==> config.mk <==
export PLATFORM = ihp-sg13g2
export DESIGN_NAME = key_debounce
export DESIGN_NICKNAME = d
export VERILOG_FILES = /design/src/rtl/key_debounce.sv
export SDC_FILE = /design/constraint.sdc
export NUM_CORES = 1
export LEC_CHECK = 0
export BUFFER_PORTS_ARGS = -buffer_cell sg13g2_buf_2
export CORE_ASPECT_RATIO = 0.75
export CORE_MARGIN = 20
export CORE_UTILIZATION = 45
export CTS_CLUSTER_DIAMETER = 50
export DETAILED_ROUTE_END_ITERATION = 12
export GPL_TIMING_DRIVEN = 0
export PLACE_DENSITY = 0.65
export SETUP_SLACK_MARGIN = 0.5
export SKIP_CTS_REPAIR_TIMING = 1
export SYNTH_ARGS = -nofsm -noshare
export SYNTH_HDL_FRONTEND = slang
export SYNTH_SLANG_ARGS = --single-unit
==> constraint.sdc <==
create_clock -name CLOCK_50 -period 4.2 [get_ports CLOCK_50]
set_clock_uncertainty 0.2 [all_clocks]
set_input_delay 0.84 -clock CLOCK_50 [delete_from_list [all_inputs] [get_ports CLOCK_50]]
set_output_delay 0.84 -clock CLOCK_50 [all_outputs]
set_load 0.02 [all_outputs]
==> src/rtl/key_debounce.sv <==
// ---------------------------------------------------------------------------
// key_debounce
//   Synchronises and debounces a bus of raw push-button inputs. For each key
//   it produces a clean pressed level plus single-cycle press, release and
//   long-press pulses. It also reports one summarised event per cycle for the
//   mode-control logic.
//
// Ports
//   CLOCK_50     in   1         system clock
//   reset        in   1         synchronous, active-high reset
//   keys         in   NUM_KEYS  raw asynchronous button inputs
//   key_level    out  NUM_KEYS  debounced state, 1 = pressed
//   key_press    out  NUM_KEYS  1-cycle pulse on accepted press
//   key_release  out  NUM_KEYS  1-cycle pulse on accepted release
//   key_long     out  NUM_KEYS  1-cycle pulse when a hold reaches LONG_CYCLES
//   event_valid  out  1         1-cycle pulse: some key event this cycle
//   event_key    out  3         index of the reported key (lowest index wins)
//   event_type   out  2         01 press, 10 release, 11 long
// ---------------------------------------------------------------------------
module key_debounce #(
    parameter int NUM_KEYS        = 7,
    parameter int DEBOUNCE_CYCLES = 1_000_000,
    parameter int LONG_CYCLES     = 50_000_000,
    parameter bit KEY_ACTIVE_LOW  = 1'b1
) (
    input  logic                CLOCK_50,
    input  logic                reset,
    input  logic [NUM_KEYS-1:0] keys,
    output logic [NUM_KEYS-1:0] key_level,
    output logic [NUM_KEYS-1:0] key_press,
    output logic [NUM_KEYS-1:0] key_release,
    output logic [NUM_KEYS-1:0] key_long,
    output logic                event_valid,
    output logic [2:0]          event_key,
    output logic [1:0]          event_type
);

    localparam int CW = $clog2(DEBOUNCE_CYCLES);
    localparam int LW = $clog2(LONG_CYCLES);

    localparam logic [CW-1:0] DB_LAST   = CW'(DEBOUNCE_CYCLES - 1);
    localparam logic [LW-1:0] LONG_LAST = LW'(LONG_CYCLES - 1);
    localparam logic [LW-1:0] LONG_PRE  = LW'(LONG_CYCLES - 2);

    localparam logic [1:0] ST_IDLE = 2'd0;
    localparam logic [1:0] ST_DB_DN = 2'd1;
    localparam logic [1:0] ST_HELD = 2'd2;
    localparam logic [1:0] ST_DB_UP = 2'd3;

    localparam logic [1:0] EV_PRESS   = 2'b01;
    localparam logic [1:0] EV_RELEASE = 2'b10;
    localparam logic [1:0] EV_LONG    = 2'b11;

    // Polarity is normalised before the synchroniser. XOR with a constant
    // adds no glitch risk. It also means a cleared synchroniser reads as
    // "not pressed", so leaving reset never looks like a press.
    localparam logic [NUM_KEYS-1:0] POL_MASK = {NUM_KEYS{KEY_ACTIVE_LOW}};

    logic [NUM_KEYS-1:0] sync1_q, sync2_q;
    logic [NUM_KEYS-1:0] pressed;

    logic [1:0]    state_q    [NUM_KEYS];
    logic [1:0]    state_d    [NUM_KEYS];
    logic [CW-1:0] cnt_q      [NUM_KEYS];
    logic [CW-1:0] cnt_d      [NUM_KEYS];
    logic [LW-1:0] long_cnt_q [NUM_KEYS];
    logic [LW-1:0] long_cnt_d [NUM_KEYS];

    logic [NUM_KEYS-1:0] level_q, level_d;
    logic [NUM_KEYS-1:0] press_q, press_d;
    logic [NUM_KEYS-1:0] rel_q, rel_d;
    logic [NUM_KEYS-1:0] long_q, long_d;
    logic                ev_valid_q, ev_valid_d;
    logic [2:0]          ev_key_q, ev_key_d;
    logic [1:0]          ev_type_q, ev_type_d;

    assign pressed = sync2_q;

    // Next-state logic for every key FSM, plus selection of the summary event.
    // Pulses are computed alongside the transition that causes them. The event
    // fields are registered in the same edge as the per-key pulse vectors.
    always_comb begin
        level_d    = level_q;
        press_d    = '0;
        rel_d      = '0;
        long_d     = '0;
        ev_valid_d = 1'b0;
        ev_key_d   = ev_key_q;
        ev_type_d  = ev_type_q;

        for (int k = 0; k < NUM_KEYS; k++) begin
            state_d[k]    = state_q[k];
            cnt_d[k]      = cnt_q[k];
            long_cnt_d[k] = long_cnt_q[k];

            // The hold timer runs through release bounces. It saturates, so the
            // long pulse fires at most once per hold.
            if (state_q[k] == ST_HELD || state_q[k] == ST_DB_UP) begin
                if (long_cnt_q[k] != LONG_LAST) begin
                    long_cnt_d[k] = long_cnt_q[k] + 1'b1;
                end
                if (long_cnt_q[k] == LONG_PRE) begin
                    long_d[k] = 1'b1;
                end
            end

            case (state_q[k])
                ST_IDLE: begin
                    if (pressed[k]) begin
                        state_d[k] = ST_DB_DN;
                        cnt_d[k]   = CW'(1);
                    end
                end
                ST_DB_DN: begin
                    if (!pressed[k]) begin
                        state_d[k] = ST_IDLE;
                        cnt_d[k]   = '0;
                    end else if (cnt_q[k] == DB_LAST) begin
                        state_d[k]    = ST_HELD;
                        cnt_d[k]      = '0;
                        level_d[k]    = 1'b1;
                        press_d[k]    = 1'b1;
                        long_cnt_d[k] = '0;
                    end else begin
                        cnt_d[k] = cnt_q[k] + 1'b1;
                    end
                end
                ST_HELD: begin
                    if (!pressed[k]) begin
                        state_d[k] = ST_DB_UP;
                        cnt_d[k]   = CW'(1);
                    end
                end
                ST_DB_UP: begin
                    if (pressed[k]) begin
                        state_d[k] = ST_HELD;
                        cnt_d[k]   = '0;
                    end else if (cnt_q[k] == DB_LAST) begin
                        state_d[k]    = ST_IDLE;
                        cnt_d[k]      = '0;
                        level_d[k]    = 1'b0;
                        rel_d[k]      = 1'b1;
                        long_cnt_d[k] = '0;
                    end else begin
                        cnt_d[k] = cnt_q[k] + 1'b1;
                    end
                end
                default: begin
                    state_d[k] = ST_IDLE;
                    cnt_d[k]   = '0;
                end
            endcase
        end

        // Scan from the top down so that the lowest-index key is reported.
        for (int k = NUM_KEYS - 1; k >= 0; k--) begin
            if (press_d[k] || rel_d[k] || long_d[k]) begin
                ev_valid_d = 1'b1;
                ev_key_d   = 3'(k);
                if (long_d[k]) begin
                    ev_type_d = EV_LONG;
                end else if (rel_d[k]) begin
                    ev_type_d = EV_RELEASE;
                end else begin
                    ev_type_d = EV_PRESS;
                end
            end
        end
    end

    // All state registers, with synchronous reset. Reset drops every key back
    // to IDLE without emitting a release. A key that is still held is then
    // accepted again as a fresh press.
    always_ff @(posedge CLOCK_50) begin
        if (reset) begin
            sync1_q    <= '0;
            sync2_q    <= '0;
            level_q    <= '0;
            press_q    <= '0;
            rel_q      <= '0;
            long_q     <= '0;
            ev_valid_q <= 1'b0;
            ev_key_q   <= '0;
            ev_type_q  <= '0;
            for (int k = 0; k < NUM_KEYS; k++) begin
                state_q[k]    <= ST_IDLE;
                cnt_q[k]      <= '0;
                long_cnt_q[k] <= '0;
            end
        end else begin
            sync1_q    <= keys ^ POL_MASK;
            sync2_q    <= sync1_q;
            level_q    <= level_d;
            press_q    <= press_d;
            rel_q      <= rel_d;
            long_q     <= long_d;
            ev_valid_q <= ev_valid_d;
            ev_key_q   <= ev_key_d;
            ev_type_q  <= ev_type_d;
            for (int k = 0; k < NUM_KEYS; k++) begin
                state_q[k]    <= state_d[k];
                cnt_q[k]      <= cnt_d[k];
                long_cnt_q[k] <= long_cnt_d[k];
            end
        end
    end

    assign key_level   = level_q;
    assign key_press   = press_q;
    assign key_release = rel_q;
    assign key_long    = long_q;
    assign event_valid = ev_valid_q;
    assign event_key   = ev_key_q;
    assign event_type  = ev_type_q;

endmodule
### Word-level counts from Yosys, hierarchy flattened

Memory sizes are Yosys's and may differ from the RTL's.
Index checks and enable logic that the tools add are counted.

* memory bits (writable): 336
* input bits: 9
* memories: 3
* word-level logic and storage cells: 450
* flip-flop bits (word level): 48

Memories
* long_cnt_q: words 7, width 26, rd ports 7, clocked after Yosys merged registers in 0, wr ports 7, RTL line 66 `logic [LW-1:0] long_cnt_q [NUM_KEYS];`
* cnt_q: words 7, width 20, rd ports 7, clocked after Yosys merged registers in 0, wr ports 7, RTL line 64 `logic [CW-1:0] cnt_q [NUM_KEYS];`
* state_q: words 7, width 2, rd ports 7, clocked after Yosys merged registers in 0, wr ports 7, RTL line 62 `logic [1:0] state_q [NUM_KEYS];`

* reductions and logical operators: 49
* eq/ne operators: 70
* bitwise gates (word level): 22
* mux-type cells: 275
* add/subtract/negate cells: 14

Operators by type and width (number)
* two-way mux 26 bit: 42
* two-way mux 20 bit: 42
* one-hot mux 20 bit (4 select lines): 7
* one-hot mux 26 bit (2 select lines): 7
* adder 26 x 1 -> 26 bit, second input constant: 7
* equality test 26 bit, second input constant: 7
* inequality test 26 bit, second input constant: 7
* two-way mux 2 bit: 72
* adder 20 x 1 -> 20 bit, second input constant: 7
* equality test 20 bit, second input constant: 7
* two-way mux 1 bit: 88
* one-hot mux 2 bit (4 select lines): 7
* inequality test 2 bit, second input constant: 21
* AND reduction 5 bit: 7
* equality test 2 bit, second input constant: 14
* logical OR 1 bit: 21
* bitwise OR 1 bit: 21
* equality test 2 x 1 -> 1 bit, second input constant: 7
* logical NOT 2 bit: 7
* inequality test 2 x 1 -> 1 bit, second input constant: 7
* one-hot mux 1 bit (2 select lines): 7
* nonzero test 2 bit: 7
* two-way mux 3 bit: 3
* inverter 7 bit: 1
* other kinds (7): 7

### Logic depth before layout (Yosys ltp)

Gate-level depths: netlist of run 1.
An unclocked memory read counts as a cell.

* word-level depth: 14
* mapped depth: 13
* depth with buffers taken out: 8

### Worst setup path before layout of run 1

No wires, ideal clock.

* kind: flip-flop to flip-flop
* start: memory long_cnt_q[2][1] (netlist bit)
* end: memory long_cnt_q[2][23] (netlist bit)
* arrival time: 1.606 ns
* data required time: 3.876 ns
* path slack: 2.270 ns
* stages on the path, launching flop included: 13
* period minus slack after synthesis: 1.930 ns
* cells stage by stage: dfrbpq_1 -> buf_8 -> and3_2 -> buf_8 -> nand4_1 -> buf_4 -> nor4_2 -> and4_1 -> buf_8 -> nand4_1 -> nor3_2 -> xnor2_1 -> nor2_1

RTL lines (RTL line)
* start: declaration: 66

### Final worst setup path of run 1

* start: input reset
* end: register rel_q[6] (netlist: key_release[6])

RTL lines
* start: declaration: RTL line 27 `input logic reset,`
* end signal: assignment: RTL line 195 `rel_q <= rel_d;`
* end: declaration: RTL line 71 `logic [NUM_KEYS-1:0] rel_q, rel_d;`

No word-level cell between the ends.

==> flow_summary.json, run 1 <==
{
  "violations": "max-fanout violations",
  "worstPathArrival_ps": 2740,
  "drv_fanout": 1,
  "grt_max_degree": 17,
  "crit_top_cell": "buf_1",
  "fin_crit_ps": 2770,
  "grt_setup_unrepaired": "false",
  "antenna_left": 0,
  "slew_headroom_pct": 80.1,
  "firstDrtPassIters": 5,
  "fin_total_pwr_mw": 9.44,
  "status": "complete, but fails checks",
  "drc": 0,
  "worstPathMaxFanout": 8,
  "grt_pass1_wl_um": 107000,
  "num_antenna_cells": 0,
  "routed_wl_um": 67200,
  "syn_area_um2": 38400,
  "hold_viol_final": 0,
  "setup_viol": 0,
  "clk_latency_ps": 320,
  "drive_gt1_share_pct": 7.70,
  "final_area_um2": 46100,
  "crit_type": "in2reg",
  "cp_slowest_stage_delay_ps": 340,
  "crit_path_start_kind": "input pin",
  "layout_common_cells": "dfrbpq_1 (384), tiehi (384), nor2_1 (373)",
  "drv_cap": 0,
  "antenna_found_initial": 0,
  "core_area_um2": 84100,
  "die_h_um": 293,
  "final-max-slew-violation-count": 0,
  "ys_ff_latch": 384,
  "netlist_instances": 2464,
  "end_kind": "register",
  "cts_buffers": 78,
  "final_util_pct": 54.8,
  "p_leak_nw": 2610,
  "whs_ps": 59.8,
  "yosysWarnings": 1,
  "clockBufferDepth": 3,
  "path_clk_slew_ps": 20,
  "cts_sinks": 384,
  "nWellTaps": 0,
  "cts_tree": "done",
  "place_congestion": 0.456,
  "hold_path_class": "reg2reg",
  "die_x_um": 377,
  "initial_core_util_pct": 45.7,
  "clock.fmax_mhz": 361,
  "drtIter0Drc": 719,
  "power.share.clock_pct": 45.6,
  "synth_area_per_cell_um2": 15.6,
  "rows": 66,
  "placed_cell_area_um2": 42000,
  "grt_remaining_overflow": 0,
  "fin_cells": 3064,
  "worstMarginPinSlew_ps": 498,
  "dieArea_um2": 111000,
  "nets": 3038,
  "fin_tns_setup_ps": 0,
  "critical_path.cell_chain": "buf_1, buf_1, buf_1, buf_1, buf_1, buf_1, buf_1, nor2_1",
  "num_vias": 17000,
  "p_comb_share_pct": 1.7,
  "seq_area_frac_synth_pct": 49.0,
  "grtUsageTotal_pct": 7.91,
  "ios": 43,
  "powerDensity_nw_per_um2": 205,
  "synthDistinctLibCells": 35,
  "port_buffers": 41,
  "dp_cells": 2949,
  "cts_root_buffer": "buf_16",
  "n_fill_cell": 4640,
  "layout_setup_ws_ps": 1430,
  "fin_crit_sh_pct": 65.9,
  "routedWlPerCell_um": 21.9,
  "intPower_mw": 8.01,
  "cpMaxStageDelayCell": "buf_1",
  "grt_pass1_vias": 17100,
  "p_sw_mw": 1.43,
  "areaGrowthSynthToFinish_pct": 20.0,
  "required_ps": 4180,
  "sequentialPowerShare_pct": 52.7,
  "viasPerCell": 5.54,
  "sw_frac_of_total_pct": 15.2,
  "cts_max_level": 4,
  "peakVddDrop_v": 0.00833,
  "pre_cts_slack_ps": 930,
  "dp_hpwl_um": 51700
}
-- final cells by class --
| cell class | instances | area, um2 | area share, % |
|---|---|---|---|
| plain buffers | 319 | 2620 | 5.68 |
| clock buffers | 88 | 3900 | 8.47 |
| clock inverters | 27 | 192 | 0.417 |
| inverters | 87 | 474 | 1.03 |
| multi-input cells | 1673 | 16500 | 35.8 |
| flip-flops and latches | 384 | 18800 | 40.8 |
| tie cells | 384 | 2790 | 6.05 |
| repair buffers | 102 | 815 | 1.77 |
-- per-layer routing --
metal / global-route usage (%) / wire length (um)
Metal5: 0 / 4
Metal4: 0.108 / 2010
Metal3: 13.1 / 29900
Metal2: 19.0 / 35200
-- power groups by stage --
| stage | sequential, mW | clock [mW] | combinational, mW |
|---|---|---|---|
| after floorplan | 5.01 | 0 | 0.105 |
| after global placement | 5.01 | 0 | 0.148 |
| after detailed placement | 5.01 | 0 | 0.161 |
| after CTS | 4.97 | 4.36 | 0.162 |
| after global routing | 4.97 | 4.50 | 0.191 |
| final | 4.97 | 4.30 | 0.165 |
-- registers in the layout (all words and copies together) (netlist names) --
name / count
pressed: 7
state_q: 14
key_long: 7
long_cnt_q: 182
event_key: 3
sync1_q: 7
event_valid: 1
cnt_q: 140
key_release: 7
event_type: 2
key_level: 7
key_press: 7
-- worst paths after layout --
kind,startpoint,to,slack (ps),cells past startpoint
setup / recovery,reset,key_release[6]$_SDFF_PP0_,1430,8
setup reg to reg,state_q[4][1]$_SDFFE_PP0P_,event_type[0]$_SDFFE_PP0P_,1830,14
hold / removal,sync1_q[1]$_SDFF_PP0_,pressed[1]$_SDFF_PP0_,60,1
hold reg to reg,sync1_q[1]$_SDFF_PP0_,pressed[1]$_SDFF_PP0_,60,1
-- synthesized netlist by cell type (all sizes together) --
master  instances  share of area (%)
nor3           90                2.2
or2            22               0.52
tiehi           1              0.019
xnor2         102                3.9
xor2          124                4.7
nor4           54                1.7
or3             5               0.17
a21o           26               0.86
a21oi         112                2.6
nor2          374                7.1
nor2b          58                1.4
and2           79                1.9
buf           319                6.8
nand3          95                2.2
and4           49                1.9
and3           39                1.3
nand4          83                2.4
or4             7               0.26
nand2b         37               0.87
o21ai          71                1.7
dfrbpq        384                 49
nand3b         22               0.73
nand2         184                3.5
inv            87                1.2
a22oi          33               0.93
mux2            3               0.14
a221oi          4               0.15
-- logic make-up (layout without fill, tap and decap cells) --
family	Yosys count	after routing	share of synthesized area (%)
flops	384	384	49.0
mux	3	3	0.142
compound gates	246	246	6.27
xor+xnor	226	226	8.54
other cells	1	384	0.0189
simple gates	1198	1198	28.0
buf+inv	406	623	8.05
-- critical path: cells and delay by family --
family | cells | cell delay, ps
buf+inv | 7 | 1750
simple gates | 1 | 150
(Power assumes the default switching activity.)
==> run 2, diff against run 1 <==
- ABC_AREA: default -> 1
- clock period: 4.2 -> 2.84 ns (I/O delays scaled with it)
==> run 2 against run 1 <==
Effect of this change:
- the flow still finishes with violations (max-fanout violations)
- sequential share of layout area down 1.6 points
- utilization increased by 2.0 points
- total power increased by 51%
- design area is 4.2% higher
- largest cell class unchanged
==> flow_summary.json, run 2 <==
{
  "worst_r2r_endpoint": "cnt_q[5][18]$_SDFFE_PP0P_",
  "powerDensity_nw_per_um2": 296,
  "p_sw_mw": 2.19,
  "cts_buffers": 79,
  "worstMarginPinSlew_ps": 409,
  "cpMaxStageDelayCell": "nand4_1",
  "fin_crit_ps": 2370,
  "path_buf_inv": 3,
  "slew_headroom_pct": 83.7,
  "sw_frac_of_total_pct": 15.4,
  "required_ps": 2840,
  "num_antenna_cells": 0,
  "nWellTaps": 0,
  "ys_ff_latch": 384,
  "cts_max_level": 4,
  "synth_area_per_cell_um2": 14.0,
  "die_x_um": 379,
  "final-max-slew-violation-count": 0,
  "sequentialPowerShare_pct": 51.7,
  "violations": "max-fanout violations",
  "syn_area_um2": 38800,
  "port_buffers": 41,
  "fin_crit_sh_pct": 83.4,
  "largest_register_ffs": 182,
  "layout_commonest_cell": "nor2_1",
  "fin_total_pwr_mw": 14.2,
  "status": "complete, but fails checks",
  "intPower_mw": 12.0,
  "drtIter0Drc": 1048,
  "core_area_um2": 84400,
  "firstDrtPassIters": 4,
  "rrSetupSlack_ps": 470,
  "seq_area_frac_synth_pct": 48.5,
  "metal3_usage_pct": 14.6,
  "routedWlPerCell_um": 21.7,
  "grt_setup_unrepaired": "true",
  "ios": 43,
  "worstPathMaxFanout": 5,
  "yosysTopAreaCell": "dfrbpq_1",
  "crit_top_cell": "nand2_2",
  "fin_tns_setup_ps": 0,
  "regMostFlops": "long_cnt_q",
  "critical_path.cell_chain": "nand2_2, nor2b_2, nand3_1, nor2b_2, buf_8, buf_16, nand3_1, nor2_2, nand2_2, nor2_2, nand4_1, nor2_2, nand2_2, nor3_2, and2_2, buf_8, nand2_2, nand2_2, nor2_2",
  "routed_wl_um": 76200,
  "use_metal4_pct": 0.272,
  "synthDominantCellAreaShare_pct": 48.5,
  "synthTopCellsByArea": "dfrbpq_1 (49%), nor2_1 (7.7%), nor3_1 (5.6%), inv_1 (5.4%), nand2_1 (5.2%)",
  "cts_sinks": 384,
  "areaGrowthSynthToFinish_pct": 23.9,
  "end_kind": "register",
  "fin_cells": 3511,
  "initial_core_util_pct": 45.9,
  "clock.fmax_mhz": 422,
  "power.share.clock_pct": 46.6,
  "layout_common_cells": "nor2_1 (403), inv_1 (393), tiehi (384)",
  "rows": 66,
  "final_util_pct": 56.9,
  "nets": 3485,
  "grt_pass1_wl_um": 117000,
  "pre_cts_slack_ps": -117,
  "peakVddDrop_v": 0.00674,
  "critPathTopFamily": "simple AND/OR/NAND/NOR gates",
  "cts_root_buffer": "buf_16",
  "antenna_found_initial": 0,
  "ys_top_cells_by_count": "nor2_1 (413), inv_1 (387), dfrbpq_1 (384)",
  "hold_path_class": "reg2reg",
  "drv_fanout": 1,
  "cp.depth": 19,
  "p_comb_share_pct": 1.7,
  "placed_cell_area_um2": 42200,
  "hold_viol_final": 0,
  "synth.most_common_cell": "nor2_1",
  "gr-usage-metal2_pct": 19.9,
  "dp_cells": 3236,
  "cp_slowest_stage_delay_ps": 210,
  "yosysWarnings": 1,
  "grtUsageTotal_pct": 8.56,
  "grt_pass1_vias": 19000,
  "crit_path_start_kind": "register",
  "crit_path_end": "cnt_q[5][18]$_SDFFE_PP0P_",
  "worstRegToRegCells": 19,
  "synthDistinctLibCells": 35,
  "path_clk_slew_ps": 20,
  "clk_latency_ps": 320,
  "busiest_layer": "Metal2",
  "whs_ps": 55.9,
  "die_h_um": 294,
  "p_leak_nw": 2500,
  "clockBufferDepth": 3,
  "viasPerCell": 5.62,
  "grt_remaining_overflow": 0,
  "r2r_start": "cnt_q[5][0]$_SDFFE_PP0P_",
  "dieArea_um2": 111000,
  "final_area_um2": 48000,
  "drv_cap": 0,
  "crit_type": "reg2reg",
  "setup_viol": 0,
  "worstPathArrival_ps": 2370,
  "biggestRegsByFlops": "long_cnt_q x182, cnt_q x140, state_q x14",
  "layout_setup_ws_ps": 470,
  "num_vias": 19700,
  "place_congestion": 0.456,
  "cts_tree": "done",
  "drc": 0,
  "crit_start": "cnt_q[5][0]$_SDFFE_PP0P_",
  "dp_hpwl_um": 57500,
  "yosys_most_used_dff": "dfrbpq_1",
  "grt_max_degree": 17,
  "drive_gt1_share_pct": 10.7,
  "antenna_left": 0,
  "netlist_instances": 2769
}
[run 2: cell types whose count changed in the layout (fill, tap and decap cells not counted), sizes merged, moves of 34 or more]
cell,change
a21oi,+77
nor4,+39
inv,+305
xnor2,-77
xor2,-117
and4,-48
nand2,+138
nand3,+34
nor3,+166
and2,-64
nor2,+77
[run 2: final cells by class]
cell class / count / area, um2
repair buffers: 243 / 1910
fillers: 4680 / 36400
plain buffers: 183 / 1590
tie cells: 384 / 2790
multi-input cells: 1804 / 16500
clock inverters: 22 / 172
clock buffers: 94 / 4090
inverters: 397 / 2180
flip-flops and latches: 384 / 18800
[run 2: logic make-up (layout without fill, tap and decap cells)]
group | Yosys count | count (layout) | share of synthesized area (%)
and+or+nand+nor | 1450 | 1450 | 32.7
AOI/OAI and AO/OA | 322 | 322 | 7.93
other | 1 | 384 | 0.0187
buffers and inverters | 580 | 939 | 9.62
xor gates and xnor gates | 32 | 32 | 1.20
DFF | 384 | 384 | 48.5
[run 2: worst min path at each step]
| stage | depth (start not counted) | slack, ps | startpoint | to |
|---|---|---|---|---|
| 2_1_floorplan | 1 | 50 | cnt_q[6][3]$_SDFFE_PP0P_ | cnt_q[6][3]$_SDFFE_PP0P_ |
| 3_3_place_gp | 1 | 50 | sync1_q[5]$_SDFF_PP0_ | pressed[5]$_SDFF_PP0_ |
| 3_5_place_dp | 1 | 50 | sync1_q[5]$_SDFF_PP0_ | pressed[5]$_SDFF_PP0_ |
| 4_1_cts | 1 | 60 | sync1_q[6]$_SDFF_PP0_ | pressed[6]$_SDFF_PP0_ |
| 5_1_grt | 1 | 60 | sync1_q[6]$_SDFF_PP0_ | pressed[6]$_SDFF_PP0_ |
| 6_report | 1 | 60 | sync1_q[6]$_SDFF_PP0_ | pressed[6]$_SDFF_PP0_ |
[run 2: power groups by stage]
stage / logic (mW) / registers (mW) / clock network (mW)
5_1_grt: 0.276 / 7.35 / 6.92
3_3_place_gp: 0.209 / 7.41 / 0
3_5_place_dp: 0.229 / 7.41 / 0
4_1_cts: 0.230 / 7.36 / 6.70
2_1_floorplan: 0.144 / 7.41 / 0
6_report: 0.240 / 7.36 / 6.63
[run 2: metal layers]
layer | wire length, um | vias up
Metal5 | 135 | -
Metal4 | 2810 | 11
Metal3 | 34400 | 506
Metal2 | 38900 | 8836
Metal1 | - | 10400
